<file path="config.mk">
export PLATFORM = asap7
export DESIGN_NAME = ip_tx_hdr_finalize_flat
export DESIGN_NICKNAME = d
export VERILOG_FILES = /design/src/rtl/ip_tx_hdr_finalize_if.sv /design/src/rtl/ip_tx_hdr_finalize.sv /design/src/flat_wrapper.sv
export SDC_FILE = /design/constraint.sdc
export NUM_CORES = 1
export LEC_CHECK = 0
export BUFFER_PORTS_ARGS = -buffer_cell BUFx2_ASAP7_75t_R
export CORE_MARGIN = 1
export CORE_UTILIZATION = 25
export CORNER = TC
export DETAILED_ROUTE_END_ITERATION = 7
export SLEW_MARGIN = 10
export SYNTH_ARGS = -nofsm -noshare
export SYNTH_HDL_FRONTEND = slang
export SYNTH_SLANG_ARGS = --single-unit
export TNS_END_PERCENT = 50
</file>
<file path="constraint.sdc">
# times in ps, capacitances in fF
create_clock -name i_clk -period 870 [get_ports i_clk]
set_clock_uncertainty 20 [all_clocks]
set_input_delay 87 -clock i_clk [delete_from_list [all_inputs] [get_ports i_clk]]
set_output_delay 87 -clock i_clk [all_outputs]
set_load 0.5 [all_outputs]
</file>
<file path="src/rtl/ip_tx_hdr_finalize_if.sv">
// IPv4 header + payload bundle between the IP arbitration mux and IP TX.
// Handshake: a header or payload beat transfers on a rising clock edge where
// its valid and ready are both high; a source holds valid and data stable
// until that transfer, and ready may change freely.
interface ip_intf #(
    parameter int DATA_WIDTH = 8,
    parameter int KEEP_WIDTH = DATA_WIDTH / 8,
    parameter int ID_WIDTH   = 8,
    parameter int DEST_WIDTH = 8,
    parameter int USER_WIDTH = 1
);
    logic                  ip_hdr_valid;
    logic                  ip_hdr_ready;
    logic [47:0]           eth_dest_mac;
    logic [47:0]           eth_src_mac;
    logic [15:0]           eth_type;
    logic [3:0]            ip_version;
    logic [3:0]            ip_ihl;
    logic [5:0]            ip_dscp;
    logic [1:0]            ip_ecn;
    logic [15:0]           ip_length;
    logic [15:0]           ip_identification;
    logic [2:0]            ip_flags;
    logic [12:0]           ip_fragment_offset;
    logic [7:0]            ip_ttl;
    logic [7:0]            ip_protocol;
    logic [15:0]           ip_header_checksum;
    logic [31:0]           ip_source_ip;
    logic [31:0]           ip_dest_ip;
    logic [DATA_WIDTH-1:0] ip_payload_axis_tdata;
    logic [KEEP_WIDTH-1:0] ip_payload_axis_tkeep;
    logic                  ip_payload_axis_tvalid;
    logic                  ip_payload_axis_tready;
    logic                  ip_payload_axis_tlast;
    logic [ID_WIDTH-1:0]   ip_payload_axis_tid;
    logic [DEST_WIDTH-1:0] ip_payload_axis_tdest;
    logic [USER_WIDTH-1:0] ip_payload_axis_tuser;

    modport MASTER (
        output ip_hdr_valid, eth_dest_mac, eth_src_mac, eth_type, ip_version, ip_ihl,
               ip_dscp, ip_ecn, ip_length, ip_identification, ip_flags, ip_fragment_offset,
               ip_ttl, ip_protocol, ip_header_checksum, ip_source_ip, ip_dest_ip,
               ip_payload_axis_tdata, ip_payload_axis_tkeep, ip_payload_axis_tvalid,
               ip_payload_axis_tlast, ip_payload_axis_tid, ip_payload_axis_tdest,
               ip_payload_axis_tuser,
        input  ip_hdr_ready, ip_payload_axis_tready
    );

    modport SLAVE (
        input  ip_hdr_valid, eth_dest_mac, eth_src_mac, eth_type, ip_version, ip_ihl,
               ip_dscp, ip_ecn, ip_length, ip_identification, ip_flags, ip_fragment_offset,
               ip_ttl, ip_protocol, ip_header_checksum, ip_source_ip, ip_dest_ip,
               ip_payload_axis_tdata, ip_payload_axis_tkeep, ip_payload_axis_tvalid,
               ip_payload_axis_tlast, ip_payload_axis_tid, ip_payload_axis_tdest,
               ip_payload_axis_tuser,
        output ip_hdr_ready, ip_payload_axis_tready
    );
endinterface

</file>
<file path="src/rtl/ip_tx_hdr_finalize.sv">
// Outbound IPv4 header finalizer: forces version/IHL to 4/5, stamps a rolling
// identification number and recomputes the header checksum. The payload is a
// zero-latency passthrough gated so it stays behind its own header.
module ip_tx_hdr_finalize #(
    parameter int          DATA_WIDTH = 8,
    parameter int          KEEP_WIDTH = DATA_WIDTH / 8,
    parameter int          ID_WIDTH   = 8,
    parameter int          DEST_WIDTH = 8,
    parameter int          USER_WIDTH = 1,
    parameter logic [15:0] ID_INIT    = 16'h0000
) (
    input  logic        i_clk,
    input  logic        i_rst,
    ip_intf.SLAVE       s_ip,
    ip_intf.MASTER      m_ip,
    output logic [2:0]  dbg_state
);
    typedef enum logic [2:0] {
        IDLE    = 3'd0,
        SUM     = 3'd1,
        FOLD    = 3'd2,
        HDR     = 3'd3,
        PAYLOAD = 3'd4
    } state_t;

    localparam int BEAT_W = DATA_WIDTH + KEEP_WIDTH + ID_WIDTH + DEST_WIDTH + USER_WIDTH + 1;

    state_t      state, state_next;
    logic        hdr_accept, hdr_send;

    logic [47:0] dest_mac_r, src_mac_r;
    logic [15:0] eth_type_r;
    logic [3:0]  ver_r, ihl_r;
    logic [5:0]  dscp_r;
    logic [1:0]  ecn_r;
    logic [15:0] length_r, ident_r;
    logic [2:0]  flags_r;
    logic [12:0] frag_r;
    logic [7:0]  ttl_r, proto_r;
    logic [31:0] src_ip_r, dst_ip_r;
    logic [19:0] sum_r;
    logic [15:0] csum_r;
    logic [15:0] id_cnt;

    logic [19:0] sum_words;
    logic [16:0] fold_t;
    logic [15:0] fold_c;
    logic [BEAT_W-1:0] beat;

    assign hdr_accept = (state == IDLE) && s_ip.ip_hdr_valid;
    assign hdr_send   = (state == HDR) && m_ip.ip_hdr_ready;
    assign dbg_state  = state;

    // Ten header words summed wide enough that no carry is lost (10 * 0xFFFF < 2^20).
    assign sum_words = {4'd0, ver_r, ihl_r, dscp_r, ecn_r}
                     + {4'd0, length_r}
                     + {4'd0, ident_r}
                     + {4'd0, flags_r, frag_r}
                     + {4'd0, ttl_r, proto_r}
                     + {4'd0, src_ip_r[31:16]}
                     + {4'd0, src_ip_r[15:0]}
                     + {4'd0, dst_ip_r[31:16]}
                     + {4'd0, dst_ip_r[15:0]};

    // Two end-around-carry folds always reduce a 20-bit sum to 16 bits.
    assign fold_t = {1'b0, sum_r[15:0]} + {13'd0, sum_r[19:16]};
    assign fold_c = fold_t[15:0] + {15'd0, fold_t[16]};

    // State register.
    always_ff @(posedge i_clk or posedge i_rst) begin
        if (i_rst) state <= IDLE;
        else       state <= state_next;
    end

    // Next state and handshake outputs; payload flows only in PAYLOAD.
    always_comb begin
        state_next                  = state;
        s_ip.ip_hdr_ready           = 1'b0;
        m_ip.ip_hdr_valid           = 1'b0;
        m_ip.ip_payload_axis_tvalid = 1'b0;
        s_ip.ip_payload_axis_tready = 1'b0;
        case (state)
            IDLE: begin
                s_ip.ip_hdr_ready = 1'b1;
                if (s_ip.ip_hdr_valid) state_next = SUM;
            end
            SUM:  state_next = FOLD;
            FOLD: state_next = HDR;
            HDR: begin
                m_ip.ip_hdr_valid = 1'b1;
                if (m_ip.ip_hdr_ready) state_next = PAYLOAD;
            end
            PAYLOAD: begin
                m_ip.ip_payload_axis_tvalid = s_ip.ip_payload_axis_tvalid;
                s_ip.ip_payload_axis_tready = m_ip.ip_payload_axis_tready;
                if (s_ip.ip_payload_axis_tvalid && m_ip.ip_payload_axis_tready &&
                    s_ip.ip_payload_axis_tlast)
                    state_next = IDLE;
            end
            default: state_next = IDLE;
        endcase
    end

    // Capture the header with overrides, then run the two checksum stages.
    always_ff @(posedge i_clk or posedge i_rst) begin
        if (i_rst) begin
            dest_mac_r <= '0;
            src_mac_r  <= '0;
            eth_type_r <= '0;
            ver_r      <= '0;
            ihl_r      <= '0;
            dscp_r     <= '0;
            ecn_r      <= '0;
            length_r   <= '0;
            ident_r    <= '0;
            flags_r    <= '0;
            frag_r     <= '0;
            ttl_r      <= '0;
            proto_r    <= '0;
            src_ip_r   <= '0;
            dst_ip_r   <= '0;
            sum_r      <= '0;
            csum_r     <= '0;
        end else begin
            if (hdr_accept) begin
                dest_mac_r <= s_ip.eth_dest_mac;
                src_mac_r  <= s_ip.eth_src_mac;
                eth_type_r <= s_ip.eth_type;
                ver_r      <= 4'd4;
                ihl_r      <= 4'd5;
                dscp_r     <= s_ip.ip_dscp;
                ecn_r      <= s_ip.ip_ecn;
                length_r   <= s_ip.ip_length;
                ident_r    <= id_cnt;
                flags_r    <= s_ip.ip_flags;
                frag_r     <= s_ip.ip_fragment_offset;
                ttl_r      <= s_ip.ip_ttl;
                proto_r    <= s_ip.ip_protocol;
                src_ip_r   <= s_ip.ip_source_ip;
                dst_ip_r   <= s_ip.ip_dest_ip;
            end
            if (state == SUM)  sum_r  <= sum_words;
            if (state == FOLD) csum_r <= ~fold_c;
        end
    end

    // Identification advances only once a header has actually left.
    always_ff @(posedge i_clk or posedge i_rst) begin
        if (i_rst)         id_cnt <= ID_INIT;
        else if (hdr_send) id_cnt <= id_cnt + 16'd1;
    end

    assign m_ip.eth_dest_mac       = dest_mac_r;
    assign m_ip.eth_src_mac        = src_mac_r;
    assign m_ip.eth_type           = eth_type_r;
    assign m_ip.ip_version         = ver_r;
    assign m_ip.ip_ihl             = ihl_r;
    assign m_ip.ip_dscp            = dscp_r;
    assign m_ip.ip_ecn             = ecn_r;
    assign m_ip.ip_length          = length_r;
    assign m_ip.ip_identification  = ident_r;
    assign m_ip.ip_flags           = flags_r;
    assign m_ip.ip_fragment_offset = frag_r;
    assign m_ip.ip_ttl             = ttl_r;
    assign m_ip.ip_protocol        = proto_r;
    assign m_ip.ip_header_checksum = csum_r;
    assign m_ip.ip_source_ip       = src_ip_r;
    assign m_ip.ip_dest_ip         = dst_ip_r;

    // Payload content is wired straight through; only valid/ready are gated.
    assign beat = {s_ip.ip_payload_axis_tdata, s_ip.ip_payload_axis_tkeep,
                   s_ip.ip_payload_axis_tid, s_ip.ip_payload_axis_tdest,
                   s_ip.ip_payload_axis_tuser, s_ip.ip_payload_axis_tlast};
    assign {m_ip.ip_payload_axis_tdata, m_ip.ip_payload_axis_tkeep,
            m_ip.ip_payload_axis_tid, m_ip.ip_payload_axis_tdest,
            m_ip.ip_payload_axis_tuser, m_ip.ip_payload_axis_tlast} = beat;
endmodule

</file>
<file path="src/flat_wrapper.sv">
// flat-port wrapper written by rule: the top's interface ports become plain ports
module ip_tx_hdr_finalize_flat 
#(
    parameter int          DATA_WIDTH = 8,
    parameter int          KEEP_WIDTH = DATA_WIDTH / 8,
    parameter int          ID_WIDTH   = 8,
    parameter int          DEST_WIDTH = 8,
    parameter int          USER_WIDTH = 1,
    parameter logic [15:0] ID_INIT    = 16'h0000
)
  (i_clk, i_rst, dbg_state, s_ip_ip_hdr_valid, s_ip_eth_dest_mac, s_ip_eth_src_mac, s_ip_eth_type, s_ip_ip_version, s_ip_ip_ihl, s_ip_ip_dscp, s_ip_ip_ecn, s_ip_ip_length, s_ip_ip_identification, s_ip_ip_flags, s_ip_ip_fragment_offset, s_ip_ip_ttl, s_ip_ip_protocol, s_ip_ip_header_checksum, s_ip_ip_source_ip, s_ip_ip_dest_ip, s_ip_ip_payload_axis_tdata, s_ip_ip_payload_axis_tkeep, s_ip_ip_payload_axis_tvalid, s_ip_ip_payload_axis_tlast, s_ip_ip_payload_axis_tid, s_ip_ip_payload_axis_tdest, s_ip_ip_payload_axis_tuser, s_ip_ip_hdr_ready, s_ip_ip_payload_axis_tready, m_ip_ip_hdr_valid, m_ip_eth_dest_mac, m_ip_eth_src_mac, m_ip_eth_type, m_ip_ip_version, m_ip_ip_ihl, m_ip_ip_dscp, m_ip_ip_ecn, m_ip_ip_length, m_ip_ip_identification, m_ip_ip_flags, m_ip_ip_fragment_offset, m_ip_ip_ttl, m_ip_ip_protocol, m_ip_ip_header_checksum, m_ip_ip_source_ip, m_ip_ip_dest_ip, m_ip_ip_payload_axis_tdata, m_ip_ip_payload_axis_tkeep, m_ip_ip_payload_axis_tvalid, m_ip_ip_payload_axis_tlast, m_ip_ip_payload_axis_tid, m_ip_ip_payload_axis_tdest, m_ip_ip_payload_axis_tuser, m_ip_ip_hdr_ready, m_ip_ip_payload_axis_tready);
  ip_intf #(.DATA_WIDTH(DATA_WIDTH), .KEEP_WIDTH(KEEP_WIDTH), .ID_WIDTH(ID_WIDTH), .DEST_WIDTH(DEST_WIDTH), .USER_WIDTH(USER_WIDTH)) s_ip_i ();
  ip_intf #(.DATA_WIDTH(DATA_WIDTH), .KEEP_WIDTH(KEEP_WIDTH), .ID_WIDTH(ID_WIDTH), .DEST_WIDTH(DEST_WIDTH), .USER_WIDTH(USER_WIDTH)) m_ip_i ();
  input  logic i_clk;
  input  logic i_rst;
  output logic [2:0] dbg_state;
  input wire logic [$bits(s_ip_i.ip_hdr_valid)-1:0] s_ip_ip_hdr_valid;
  input wire logic [$bits(s_ip_i.eth_dest_mac)-1:0] s_ip_eth_dest_mac;
  input wire logic [$bits(s_ip_i.eth_src_mac)-1:0] s_ip_eth_src_mac;
  input wire logic [$bits(s_ip_i.eth_type)-1:0] s_ip_eth_type;
  input wire logic [$bits(s_ip_i.ip_version)-1:0] s_ip_ip_version;
  input wire logic [$bits(s_ip_i.ip_ihl)-1:0] s_ip_ip_ihl;
  input wire logic [$bits(s_ip_i.ip_dscp)-1:0] s_ip_ip_dscp;
  input wire logic [$bits(s_ip_i.ip_ecn)-1:0] s_ip_ip_ecn;
  input wire logic [$bits(s_ip_i.ip_length)-1:0] s_ip_ip_length;
  input wire logic [$bits(s_ip_i.ip_identification)-1:0] s_ip_ip_identification;
  input wire logic [$bits(s_ip_i.ip_flags)-1:0] s_ip_ip_flags;
  input wire logic [$bits(s_ip_i.ip_fragment_offset)-1:0] s_ip_ip_fragment_offset;
  input wire logic [$bits(s_ip_i.ip_ttl)-1:0] s_ip_ip_ttl;
  input wire logic [$bits(s_ip_i.ip_protocol)-1:0] s_ip_ip_protocol;
  input wire logic [$bits(s_ip_i.ip_header_checksum)-1:0] s_ip_ip_header_checksum;
  input wire logic [$bits(s_ip_i.ip_source_ip)-1:0] s_ip_ip_source_ip;
  input wire logic [$bits(s_ip_i.ip_dest_ip)-1:0] s_ip_ip_dest_ip;
  input wire logic [$bits(s_ip_i.ip_payload_axis_tdata)-1:0] s_ip_ip_payload_axis_tdata;
  input wire logic [$bits(s_ip_i.ip_payload_axis_tkeep)-1:0] s_ip_ip_payload_axis_tkeep;
  input wire logic [$bits(s_ip_i.ip_payload_axis_tvalid)-1:0] s_ip_ip_payload_axis_tvalid;
  input wire logic [$bits(s_ip_i.ip_payload_axis_tlast)-1:0] s_ip_ip_payload_axis_tlast;
  input wire logic [$bits(s_ip_i.ip_payload_axis_tid)-1:0] s_ip_ip_payload_axis_tid;
  input wire logic [$bits(s_ip_i.ip_payload_axis_tdest)-1:0] s_ip_ip_payload_axis_tdest;
  input wire logic [$bits(s_ip_i.ip_payload_axis_tuser)-1:0] s_ip_ip_payload_axis_tuser;
  output wire logic [$bits(s_ip_i.ip_hdr_ready)-1:0] s_ip_ip_hdr_ready;
  output wire logic [$bits(s_ip_i.ip_payload_axis_tready)-1:0] s_ip_ip_payload_axis_tready;
  output wire logic [$bits(m_ip_i.ip_hdr_valid)-1:0] m_ip_ip_hdr_valid;
  output wire logic [$bits(m_ip_i.eth_dest_mac)-1:0] m_ip_eth_dest_mac;
  output wire logic [$bits(m_ip_i.eth_src_mac)-1:0] m_ip_eth_src_mac;
  output wire logic [$bits(m_ip_i.eth_type)-1:0] m_ip_eth_type;
  output wire logic [$bits(m_ip_i.ip_version)-1:0] m_ip_ip_version;
  output wire logic [$bits(m_ip_i.ip_ihl)-1:0] m_ip_ip_ihl;
  output wire logic [$bits(m_ip_i.ip_dscp)-1:0] m_ip_ip_dscp;
  output wire logic [$bits(m_ip_i.ip_ecn)-1:0] m_ip_ip_ecn;
  output wire logic [$bits(m_ip_i.ip_length)-1:0] m_ip_ip_length;
  output wire logic [$bits(m_ip_i.ip_identification)-1:0] m_ip_ip_identification;
  output wire logic [$bits(m_ip_i.ip_flags)-1:0] m_ip_ip_flags;
  output wire logic [$bits(m_ip_i.ip_fragment_offset)-1:0] m_ip_ip_fragment_offset;
  output wire logic [$bits(m_ip_i.ip_ttl)-1:0] m_ip_ip_ttl;
  output wire logic [$bits(m_ip_i.ip_protocol)-1:0] m_ip_ip_protocol;
  output wire logic [$bits(m_ip_i.ip_header_checksum)-1:0] m_ip_ip_header_checksum;
  output wire logic [$bits(m_ip_i.ip_source_ip)-1:0] m_ip_ip_source_ip;
  output wire logic [$bits(m_ip_i.ip_dest_ip)-1:0] m_ip_ip_dest_ip;
  output wire logic [$bits(m_ip_i.ip_payload_axis_tdata)-1:0] m_ip_ip_payload_axis_tdata;
  output wire logic [$bits(m_ip_i.ip_payload_axis_tkeep)-1:0] m_ip_ip_payload_axis_tkeep;
  output wire logic [$bits(m_ip_i.ip_payload_axis_tvalid)-1:0] m_ip_ip_payload_axis_tvalid;
  output wire logic [$bits(m_ip_i.ip_payload_axis_tlast)-1:0] m_ip_ip_payload_axis_tlast;
  output wire logic [$bits(m_ip_i.ip_payload_axis_tid)-1:0] m_ip_ip_payload_axis_tid;
  output wire logic [$bits(m_ip_i.ip_payload_axis_tdest)-1:0] m_ip_ip_payload_axis_tdest;
  output wire logic [$bits(m_ip_i.ip_payload_axis_tuser)-1:0] m_ip_ip_payload_axis_tuser;
  input wire logic [$bits(m_ip_i.ip_hdr_ready)-1:0] m_ip_ip_hdr_ready;
  input wire logic [$bits(m_ip_i.ip_payload_axis_tready)-1:0] m_ip_ip_payload_axis_tready;
  assign s_ip_i.ip_hdr_valid = s_ip_ip_hdr_valid;
  assign s_ip_i.eth_dest_mac = s_ip_eth_dest_mac;
  assign s_ip_i.eth_src_mac = s_ip_eth_src_mac;
  assign s_ip_i.eth_type = s_ip_eth_type;
  assign s_ip_i.ip_version = s_ip_ip_version;
  assign s_ip_i.ip_ihl = s_ip_ip_ihl;
  assign s_ip_i.ip_dscp = s_ip_ip_dscp;
  assign s_ip_i.ip_ecn = s_ip_ip_ecn;
  assign s_ip_i.ip_length = s_ip_ip_length;
  assign s_ip_i.ip_identification = s_ip_ip_identification;
  assign s_ip_i.ip_flags = s_ip_ip_flags;
  assign s_ip_i.ip_fragment_offset = s_ip_ip_fragment_offset;
  assign s_ip_i.ip_ttl = s_ip_ip_ttl;
  assign s_ip_i.ip_protocol = s_ip_ip_protocol;
  assign s_ip_i.ip_header_checksum = s_ip_ip_header_checksum;
  assign s_ip_i.ip_source_ip = s_ip_ip_source_ip;
  assign s_ip_i.ip_dest_ip = s_ip_ip_dest_ip;
  assign s_ip_i.ip_payload_axis_tdata = s_ip_ip_payload_axis_tdata;
  assign s_ip_i.ip_payload_axis_tkeep = s_ip_ip_payload_axis_tkeep;
  assign s_ip_i.ip_payload_axis_tvalid = s_ip_ip_payload_axis_tvalid;
  assign s_ip_i.ip_payload_axis_tlast = s_ip_ip_payload_axis_tlast;
  assign s_ip_i.ip_payload_axis_tid = s_ip_ip_payload_axis_tid;
  assign s_ip_i.ip_payload_axis_tdest = s_ip_ip_payload_axis_tdest;
  assign s_ip_i.ip_payload_axis_tuser = s_ip_ip_payload_axis_tuser;
  assign s_ip_ip_hdr_ready = s_ip_i.ip_hdr_ready;
  assign s_ip_ip_payload_axis_tready = s_ip_i.ip_payload_axis_tready;
  assign m_ip_ip_hdr_valid = m_ip_i.ip_hdr_valid;
  assign m_ip_eth_dest_mac = m_ip_i.eth_dest_mac;
  assign m_ip_eth_src_mac = m_ip_i.eth_src_mac;
  assign m_ip_eth_type = m_ip_i.eth_type;
  assign m_ip_ip_version = m_ip_i.ip_version;
  assign m_ip_ip_ihl = m_ip_i.ip_ihl;
  assign m_ip_ip_dscp = m_ip_i.ip_dscp;
  assign m_ip_ip_ecn = m_ip_i.ip_ecn;
  assign m_ip_ip_length = m_ip_i.ip_length;
  assign m_ip_ip_identification = m_ip_i.ip_identification;
  assign m_ip_ip_flags = m_ip_i.ip_flags;
  assign m_ip_ip_fragment_offset = m_ip_i.ip_fragment_offset;
  assign m_ip_ip_ttl = m_ip_i.ip_ttl;
  assign m_ip_ip_protocol = m_ip_i.ip_protocol;
  assign m_ip_ip_header_checksum = m_ip_i.ip_header_checksum;
  assign m_ip_ip_source_ip = m_ip_i.ip_source_ip;
  assign m_ip_ip_dest_ip = m_ip_i.ip_dest_ip;
  assign m_ip_ip_payload_axis_tdata = m_ip_i.ip_payload_axis_tdata;
  assign m_ip_ip_payload_axis_tkeep = m_ip_i.ip_payload_axis_tkeep;
  assign m_ip_ip_payload_axis_tvalid = m_ip_i.ip_payload_axis_tvalid;
  assign m_ip_ip_payload_axis_tlast = m_ip_i.ip_payload_axis_tlast;
  assign m_ip_ip_payload_axis_tid = m_ip_i.ip_payload_axis_tid;
  assign m_ip_ip_payload_axis_tdest = m_ip_i.ip_payload_axis_tdest;
  assign m_ip_ip_payload_axis_tuser = m_ip_i.ip_payload_axis_tuser;
  assign m_ip_i.ip_hdr_ready = m_ip_ip_hdr_ready;
  assign m_ip_i.ip_payload_axis_tready = m_ip_ip_payload_axis_tready;
  ip_tx_hdr_finalize #(.DATA_WIDTH(DATA_WIDTH), .KEEP_WIDTH(KEEP_WIDTH), .ID_WIDTH(ID_WIDTH), .DEST_WIDTH(DEST_WIDTH), .USER_WIDTH(USER_WIDTH), .ID_INIT(ID_INIT)) u_core (.i_clk(i_clk), .i_rst(i_rst), .s_ip(s_ip_i), .m_ip(m_ip_i), .dbg_state(dbg_state));
endmodule
</file>
==> flow_metrics.tcl, run 1 <==
set metrics [dict create \
    dp_hpwl_mm 5.201 \
    path_clk_slew_ps 17 \
    required_ps 923 \
    dpl_cell_area_um2 297.7 \
    status "finished, final reports clean" \
    fin_area_um2 307.5 \
    fp.dieH_um 33.16 \
    drt_wl_total_mm 6.584 \
    finalHoldViolCount 0 \
    slew_viol_final 0 \
    grtUsagem3_pct 13.55 \
    maxSlewHeadroom_pct 6.535 \
    ys_ff_latch 304 \
    numCtsBuffers 21 \
    ys_seq_area_share_pct 47.48 \
    fp.dieW_um 33.16 \
    crit_fanout 4 \
    drt_iter0_markers 287 \
    seq_area_um2 115.2 \
    grt_pass1_wl_mm 9.670 \
    cts_tree "done" \
    avgSynthCellArea_um2 0.1439 \
    postSynth.asyncResetShare_pct 100.0 \
    critPathKind "flip-flop to flip-flop" \
    pin_count 611 \
    period_share_pct 98.80 \
    grt_max_degree 115 \
    io_buffers 513 \
    endpoint_kind "flip-flop" \
    fill_cells 4618 \
    yosysTopAreaCell "DFFASRHQNx1" \
    via_per_inst 6.121 \
    core_um2 965.8 \
    rsz0062_at_grt "true" \
    top_usage_layer "M2" \
    synth_top_area_share_pct 47.48 \
    fmax_ghz 1.163 \
    syn_area_um2 242.7 \
    synth_most_common_cell "INVx1" \
    nNetsFinal 2873 \
    grt_overflow_total 0 \
    hold_path_class "input pin to flip-flop" \
    detail_route.wl_per_cell_um 2.378 \
    yosys_warnings 1 \
    clock_latency_ps 94 \
    setup_viol 0 \
    use_m4_pct 2.979 \
    drv_cap 0 \
    synth_top_flop_cell "DFFASRHQNx1" \
    multi_input_area_um2 103.8 \
    cp.arrival_ps 913 \
    htree_levels 1 \
    drc 0 \
    antenna_cells 0 \
    syn_inst 1687 \
    drtAntennaViolNets 0 \
    worstMarginPinSlew_ps 299.1 \
    initial_core_util_pct 25.13 \
    syn_to_final_growth_pct 26.69 \
    fin_crit_ps 859.6 \
    grt_use_total_pct 7.075 \
    ys_types 33 \
    grt_use_m2_pct 15.57 \
    core.rowCount 115 \
    drt_pass1_iterations 4 \
    layout-drive-gt1-share_pct 50.26 \
    die_area_um2 1099 \
    grt_pass1_vias 15890 \
    cts_num_sinks 304 \
    vias 16950 \
    yosys-top-cells-count "INVx1, DFFASRHQNx1, OA21x2" \
    synth.area.top_cells "DFFASRHQNx1, OA21x2, OR2x2" \
    gp_congestion 0.5668 \
    clockRootBuffer "BUFx8" \
    finalSetupTns_ps 0 \
    clk_path_buf_depth 3 \
    start_kind "flip-flop" \
]
==> kinds of logic (layout without fill, tap and decap cells) <==
group                      count (synthesis)  after routing  synth area share, %
DFF                                      304            304                47.48
buffers and inverters                    471            958                9.707
other                                      2            309              0.03604
adders and majority gates                121            121                9.545
AOI/OAI and AO/OA                        339            339                14.66
xor gates and xnor gates                  73             73                4.824
and+or+nand+nor                          377            377                13.74
==> registers in the layout, summed over array words and instances (netlist names), 13 cells and up <==
name / flops
u_core.m_ip.eth_dest_mac: 48
u_core.m_ip.eth_src_mac: 48
u_core.m_ip.ip_dest_ip: 32
u_core.m_ip.ip_source_ip: 32
u_core.sum_r: 20
u_core.id_cnt: 16
u_core.m_ip.eth_type: 16
u_core.m_ip.ip_header_checksum: 16
u_core.m_ip.ip_identification: 16
u_core.m_ip.ip_length: 16
u_core.m_ip.ip_fragment_offset: 13
==> layout by cell type (no fill, tap or decap), types with 3 or more instances in the layout <==
| cell type | count |
|---|---|
| BUFx2 | 518 |
| INVx1 | 369 |
| DFFASRHQNx1 | 304 |
| TIEHIx1 | 304 |
| OA21x2 | 286 |
| OR2x2 | 248 |
| FAx1 | 100 |
| NAND2x1 | 51 |
| XNOR2x2 | 42 |
| XOR2x2 | 31 |
| BUFx3 | 30 |
| OR3x1 | 22 |
| MAJx2 | 21 |
| BUFx16f | 18 |
| AND2x2 | 17 |
| OAI21x1 | 17 |
| AND3x1 | 11 |
| NOR2x1 | 10 |
| OR4x1 | 9 |
| AO21x1 | 9 |
| AOI21x1 | 9 |
| OA211x2 | 6 |
| TIELOx1 | 5 |
| BUFx6f | 5 |
| OA22x2 | 4 |
| OR5x1 | 4 |
| BUFx8 | 4 |
| INVx5 | 3 |
| BUFx10 | 3 |
==> worst paths after layout <==
path,from,endpoint,slack [ps],depth (start not counted)
min in group asynchronous,i_rst,u_core.m_ip.eth_src_mac[17],8,3
hold reg to reg,u_core.sum_r[2],u_core.sum_r[2],38,1
max in group asynchronous,i_rst,u_core.m_ip.ip_dest_ip[23],608,4
setup reg to reg,u_core.m_ip.ip_ecn[1],u_core.sum_r[16],10,22
hold / removal,m_ip_ip_hdr_ready,u_core.dbg_state[0],6,3
setup / recovery,u_core.m_ip.ip_ecn[1],u_core.sum_r[16],10,22
==> metrics by stage <==
stage,cells,util (%),setup slack [ps],hold slack [ps]
after global routing,2769,31.84,-33.13,1.455
after CTS,2765,31.80,-11.04,1.080
after detailed placement,2720,30.82,-48.71,39.29
after global placement,2719,30.77,-35.51,38.01
final,2769,31.84,10.40,6.062
after floorplan,1994,-,-12.92,34.76
==> per-layer routing <==
metal | share of wire, % | wire [µm] | up-vias
M1 | - | - | 6108
M2 | 37 | 2430 | 9417
M3 | 46 | 3020 | 996
M4 | 10 | 675 | 416
M5 | 6.9 | 454 | 12
M6 | 0.046 | 3 | 0
M7 | 0 | 0 | -
==> cell type report <==
class	instances	area share (%)
Sequential cell	304	37.48
Inverter	371	5.315
Tie cell	309	4.395
Timing Repair Buffer	551	13.49
Clock buffer	28	2.333
Tap cell	288	2.731
Multi-Input combinational cell	910	33.77
Clock inverter	8	0.4931
==> critical path: stages (launching register included) <==
cell         delay (ps)
DFFASRHQNx1          56
INVx1                27
FAx1                 31
MAJx2                37
OA221x2              33
OR3x1                34
MAJx2                32
OAI21x1              15
BUFx3                19
XNOR2x2              37
FAx1                 59
FAx1                 50
INVx1                19
FAx1                 57
FAx1                 59
BUFx3                28
XNOR2x2              40
OR4x1                33
OA211x2              40
AO21x1               29
OA21x2               30
XNOR2x2              30
OA21x2               20
==> repair_timing <==
item                       in CTS  in global routing
gates resized for setup         2                  0
setup buffers                   8                  4
setup endpoints to repair       9                  8
hold endpoints to repair       14                  0
hold buffers                    1                  0
pin swaps                      17                 14
Power of run 1 is not shown: default switching activity piles up to over one toggle a cycle in this logic, so the estimate is an artifact.
==> run 2, diff against run 1 <==
==> constraint.sdc (replaced) <==
# times in ps, capacitances in fF
create_clock -name i_clk -period 870 [get_ports i_clk]
set_clock_uncertainty 20 [all_clocks]
set_input_delay 174 -clock i_clk [delete_from_list [all_inputs] [get_ports i_clk]]
set_output_delay 174 -clock i_clk [all_outputs]
set_load 0.5 [all_outputs]
==> flow_metrics.tcl, run 2 (same netlist as run 1, synthesis figures left out) <==
set metrics [dict create \
    required_ps 922 \
    critPathKind "flip-flop to flip-flop" \
    gp_congestion 0.5573 \
    endpoint_kind "flip-flop" \
    final_common_cell "BUFx2" \
    use_m4_pct 3.003 \
    path_clk_slew_ps 16 \
    reg2reg_to "u_core.sum_r[16]" \
    cp.arrival_ps 919 \
    grt_use_total_pct 6.967 \
    io_buffers 513 \
    layout_common_cells "BUFx2, INVx1, DFFASRHQNx1, TIEHIx1, OA21x2" \
    fp.dieW_um 33.16 \
    fmax_ghz 1.154 \
    start_kind "flip-flop" \
    setup_slack_ps 3.353 \
    grt_max_degree 173 \
    grt_pass1_vias 15770 \
    drv_cap 0 \
    finalHoldViolCount 0 \
    layout-drive-gt1-share_pct 50.74 \
    slew_viol_final 0 \
    drtAntennaViolNets 0 \
    cts_hold_buf 0 \
    core.rowCount 115 \
    r2r_cells 22 \
    drt_wl_total_mm 6.571 \
    worstMarginPinSlew_ps 299.5 \
    hold_path_class "flip-flop to flip-flop" \
    cts_tree "done" \
    dp_hpwl_mm 5.120 \
    cp_common_cell "FAx1" \
    grt_pass1_wl_mm 9.538 \
    syn_to_final_growth_pct 28.10 \
    core_um2 965.8 \
    rsz0062_at_grt "true" \
    grt_overflow_total 0 \
    r2r_slack_ps 3 \
    status "finished, final reports clean" \
    clk_path_buf_depth 3 \
    drt_pass1_iterations 5 \
    via_per_inst 6.158 \
    multi_input_area_um2 103.8 \
    min_to "u_core.sum_r[19]" \
    pin_count 611 \
    numCtsBuffers 20 \
    critPathTopFamily "adder cells" \
    htree_levels 1 \
    drc 0 \
    grtUsagem3_pct 13.54 \
    grt_use_m2_pct 15.28 \
    drt_iter0_markers 290 \
    top_usage_layer "M2" \
    nNetsFinal 2898 \
    period_share_pct 99.61 \
    maxSlewHeadroom_pct 6.410 \
    die_area_um2 1099 \
    antenna_cells 0 \
    fin_crit_ps 866.6 \
    cpMaxStageDelayCell "FAx1" \
    cts_num_sinks 304 \
    fill_cells 4543 \
    seq_area_um2 115.2 \
    r2r_start "u_core.m_ip.ip_ecn[0]" \
    crit_buf_inv 3 \
    initial_core_util_pct 25.13 \
    clock_latency_ps 97 \
    crit_path_max_incr_delay_ps 66 \
    pre_cts_slack_ps -37.88 \
    vias 17210 \
    detail_route.wl_per_cell_um 2.351 \
    fp.dieH_um 33.16 \
    crit_fanout 4 \
    crit_chain "NOR2x1 -> FAx1 -> MAJx2 -> OA221x2 -> OR3x1 -> MAJx2 -> OAI21x1 -> BUFx3 -> XNOR2x2 -> FAx1 -> FAx1 -> INVx1 -> FAx1 -> FAx1 -> BUFx3 -> XNOR2x2 -> OR4x1 -> OA211x2 -> AO21x1 -> OA21x2 -> XNOR2x2 -> OA21x2" \
    setup_viol 0 \
    min_from "u_core.sum_r[19]" \
    clockRootBuffer "BUFx8" \
    hold_path_depth 1 \
]
[run 2: changes by cell type in the layout (fill, tap and decap cells not counted)]
cell / change
BUFx2: -2
INVx1: +1
INVx2: -1
BUFx3: +24
BUFx10: +5
INVx4: -1
INVx3: -1
CKINVDCx11: -1
BUFx24: +3
CKINVDCx8: -1
[run 2: metal layers]
metal  vias up  routed length, µm
M1        6160                  -
M2        9590               2429
M3        1027               3062
M4         422                675
M5          12                400
M6           0                  3
M7           -                  0
[run 2: what timing repair did]
item                       in CTS  in global routing
pin swaps                      22                 22
setup buffers                  26                  5
setup endpoints to repair       8                 10
cloned                          0                  0
gates resized for setup         1                  0
[run 2: cell type report]
cell class | instances | area share, %
Clock buffer | 32 | 2.612
Clock inverter | 4 | 0.2110
Inverter | 371 | 5.252
Multi-Input combinational cell | 910 | 33.40
Sequential cell | 304 | 37.07
Tap cell | 288 | 2.701
Tie cell | 309 | 4.347
Timing Repair Buffer | 577 | 14.41
[run 2: metrics by stage]
step           utilization, %  instances  TNS (ps)  cell area [µm²]  hold WS (ps)
3_3_place_gp            30.82       2724    -151.8            297.7         37.21
4_1_cts                 31.97       2786    -32.56            308.7         37.45
3_5_place_dp            30.82       2724    -168.4            297.7         37.88
2_1_floorplan               -       1994    -15.82            256.2         34.76
6_report                32.19       2795         0            310.9         37.52
5_1_grt                 32.19       2795    -173.1            310.9         38.97
[run 2: how the worst max path moves through the flow]
stage                                         from               end  slack, ps  cells after the start
final                        u_core.m_ip.ip_ecn[0]  u_core.sum_r[16]          3                     22
after detailed placement     u_core.m_ip.ip_ecn[0]  u_core.sum_r[19]        -38                     21
after floorplan           u_core.m_ip.ip_length[0]  u_core.sum_r[19]        -13                     22
after CTS                 u_core.m_ip.ip_length[0]  u_core.sum_r[16]        -13                     23
after global routing         u_core.m_ip.ip_ecn[0]  u_core.sum_r[16]        -33                     23
after global placement       u_core.m_ip.ip_ecn[0]  u_core.sum_r[19]        -36                     21
Power of run 2 is left out for the same reason.
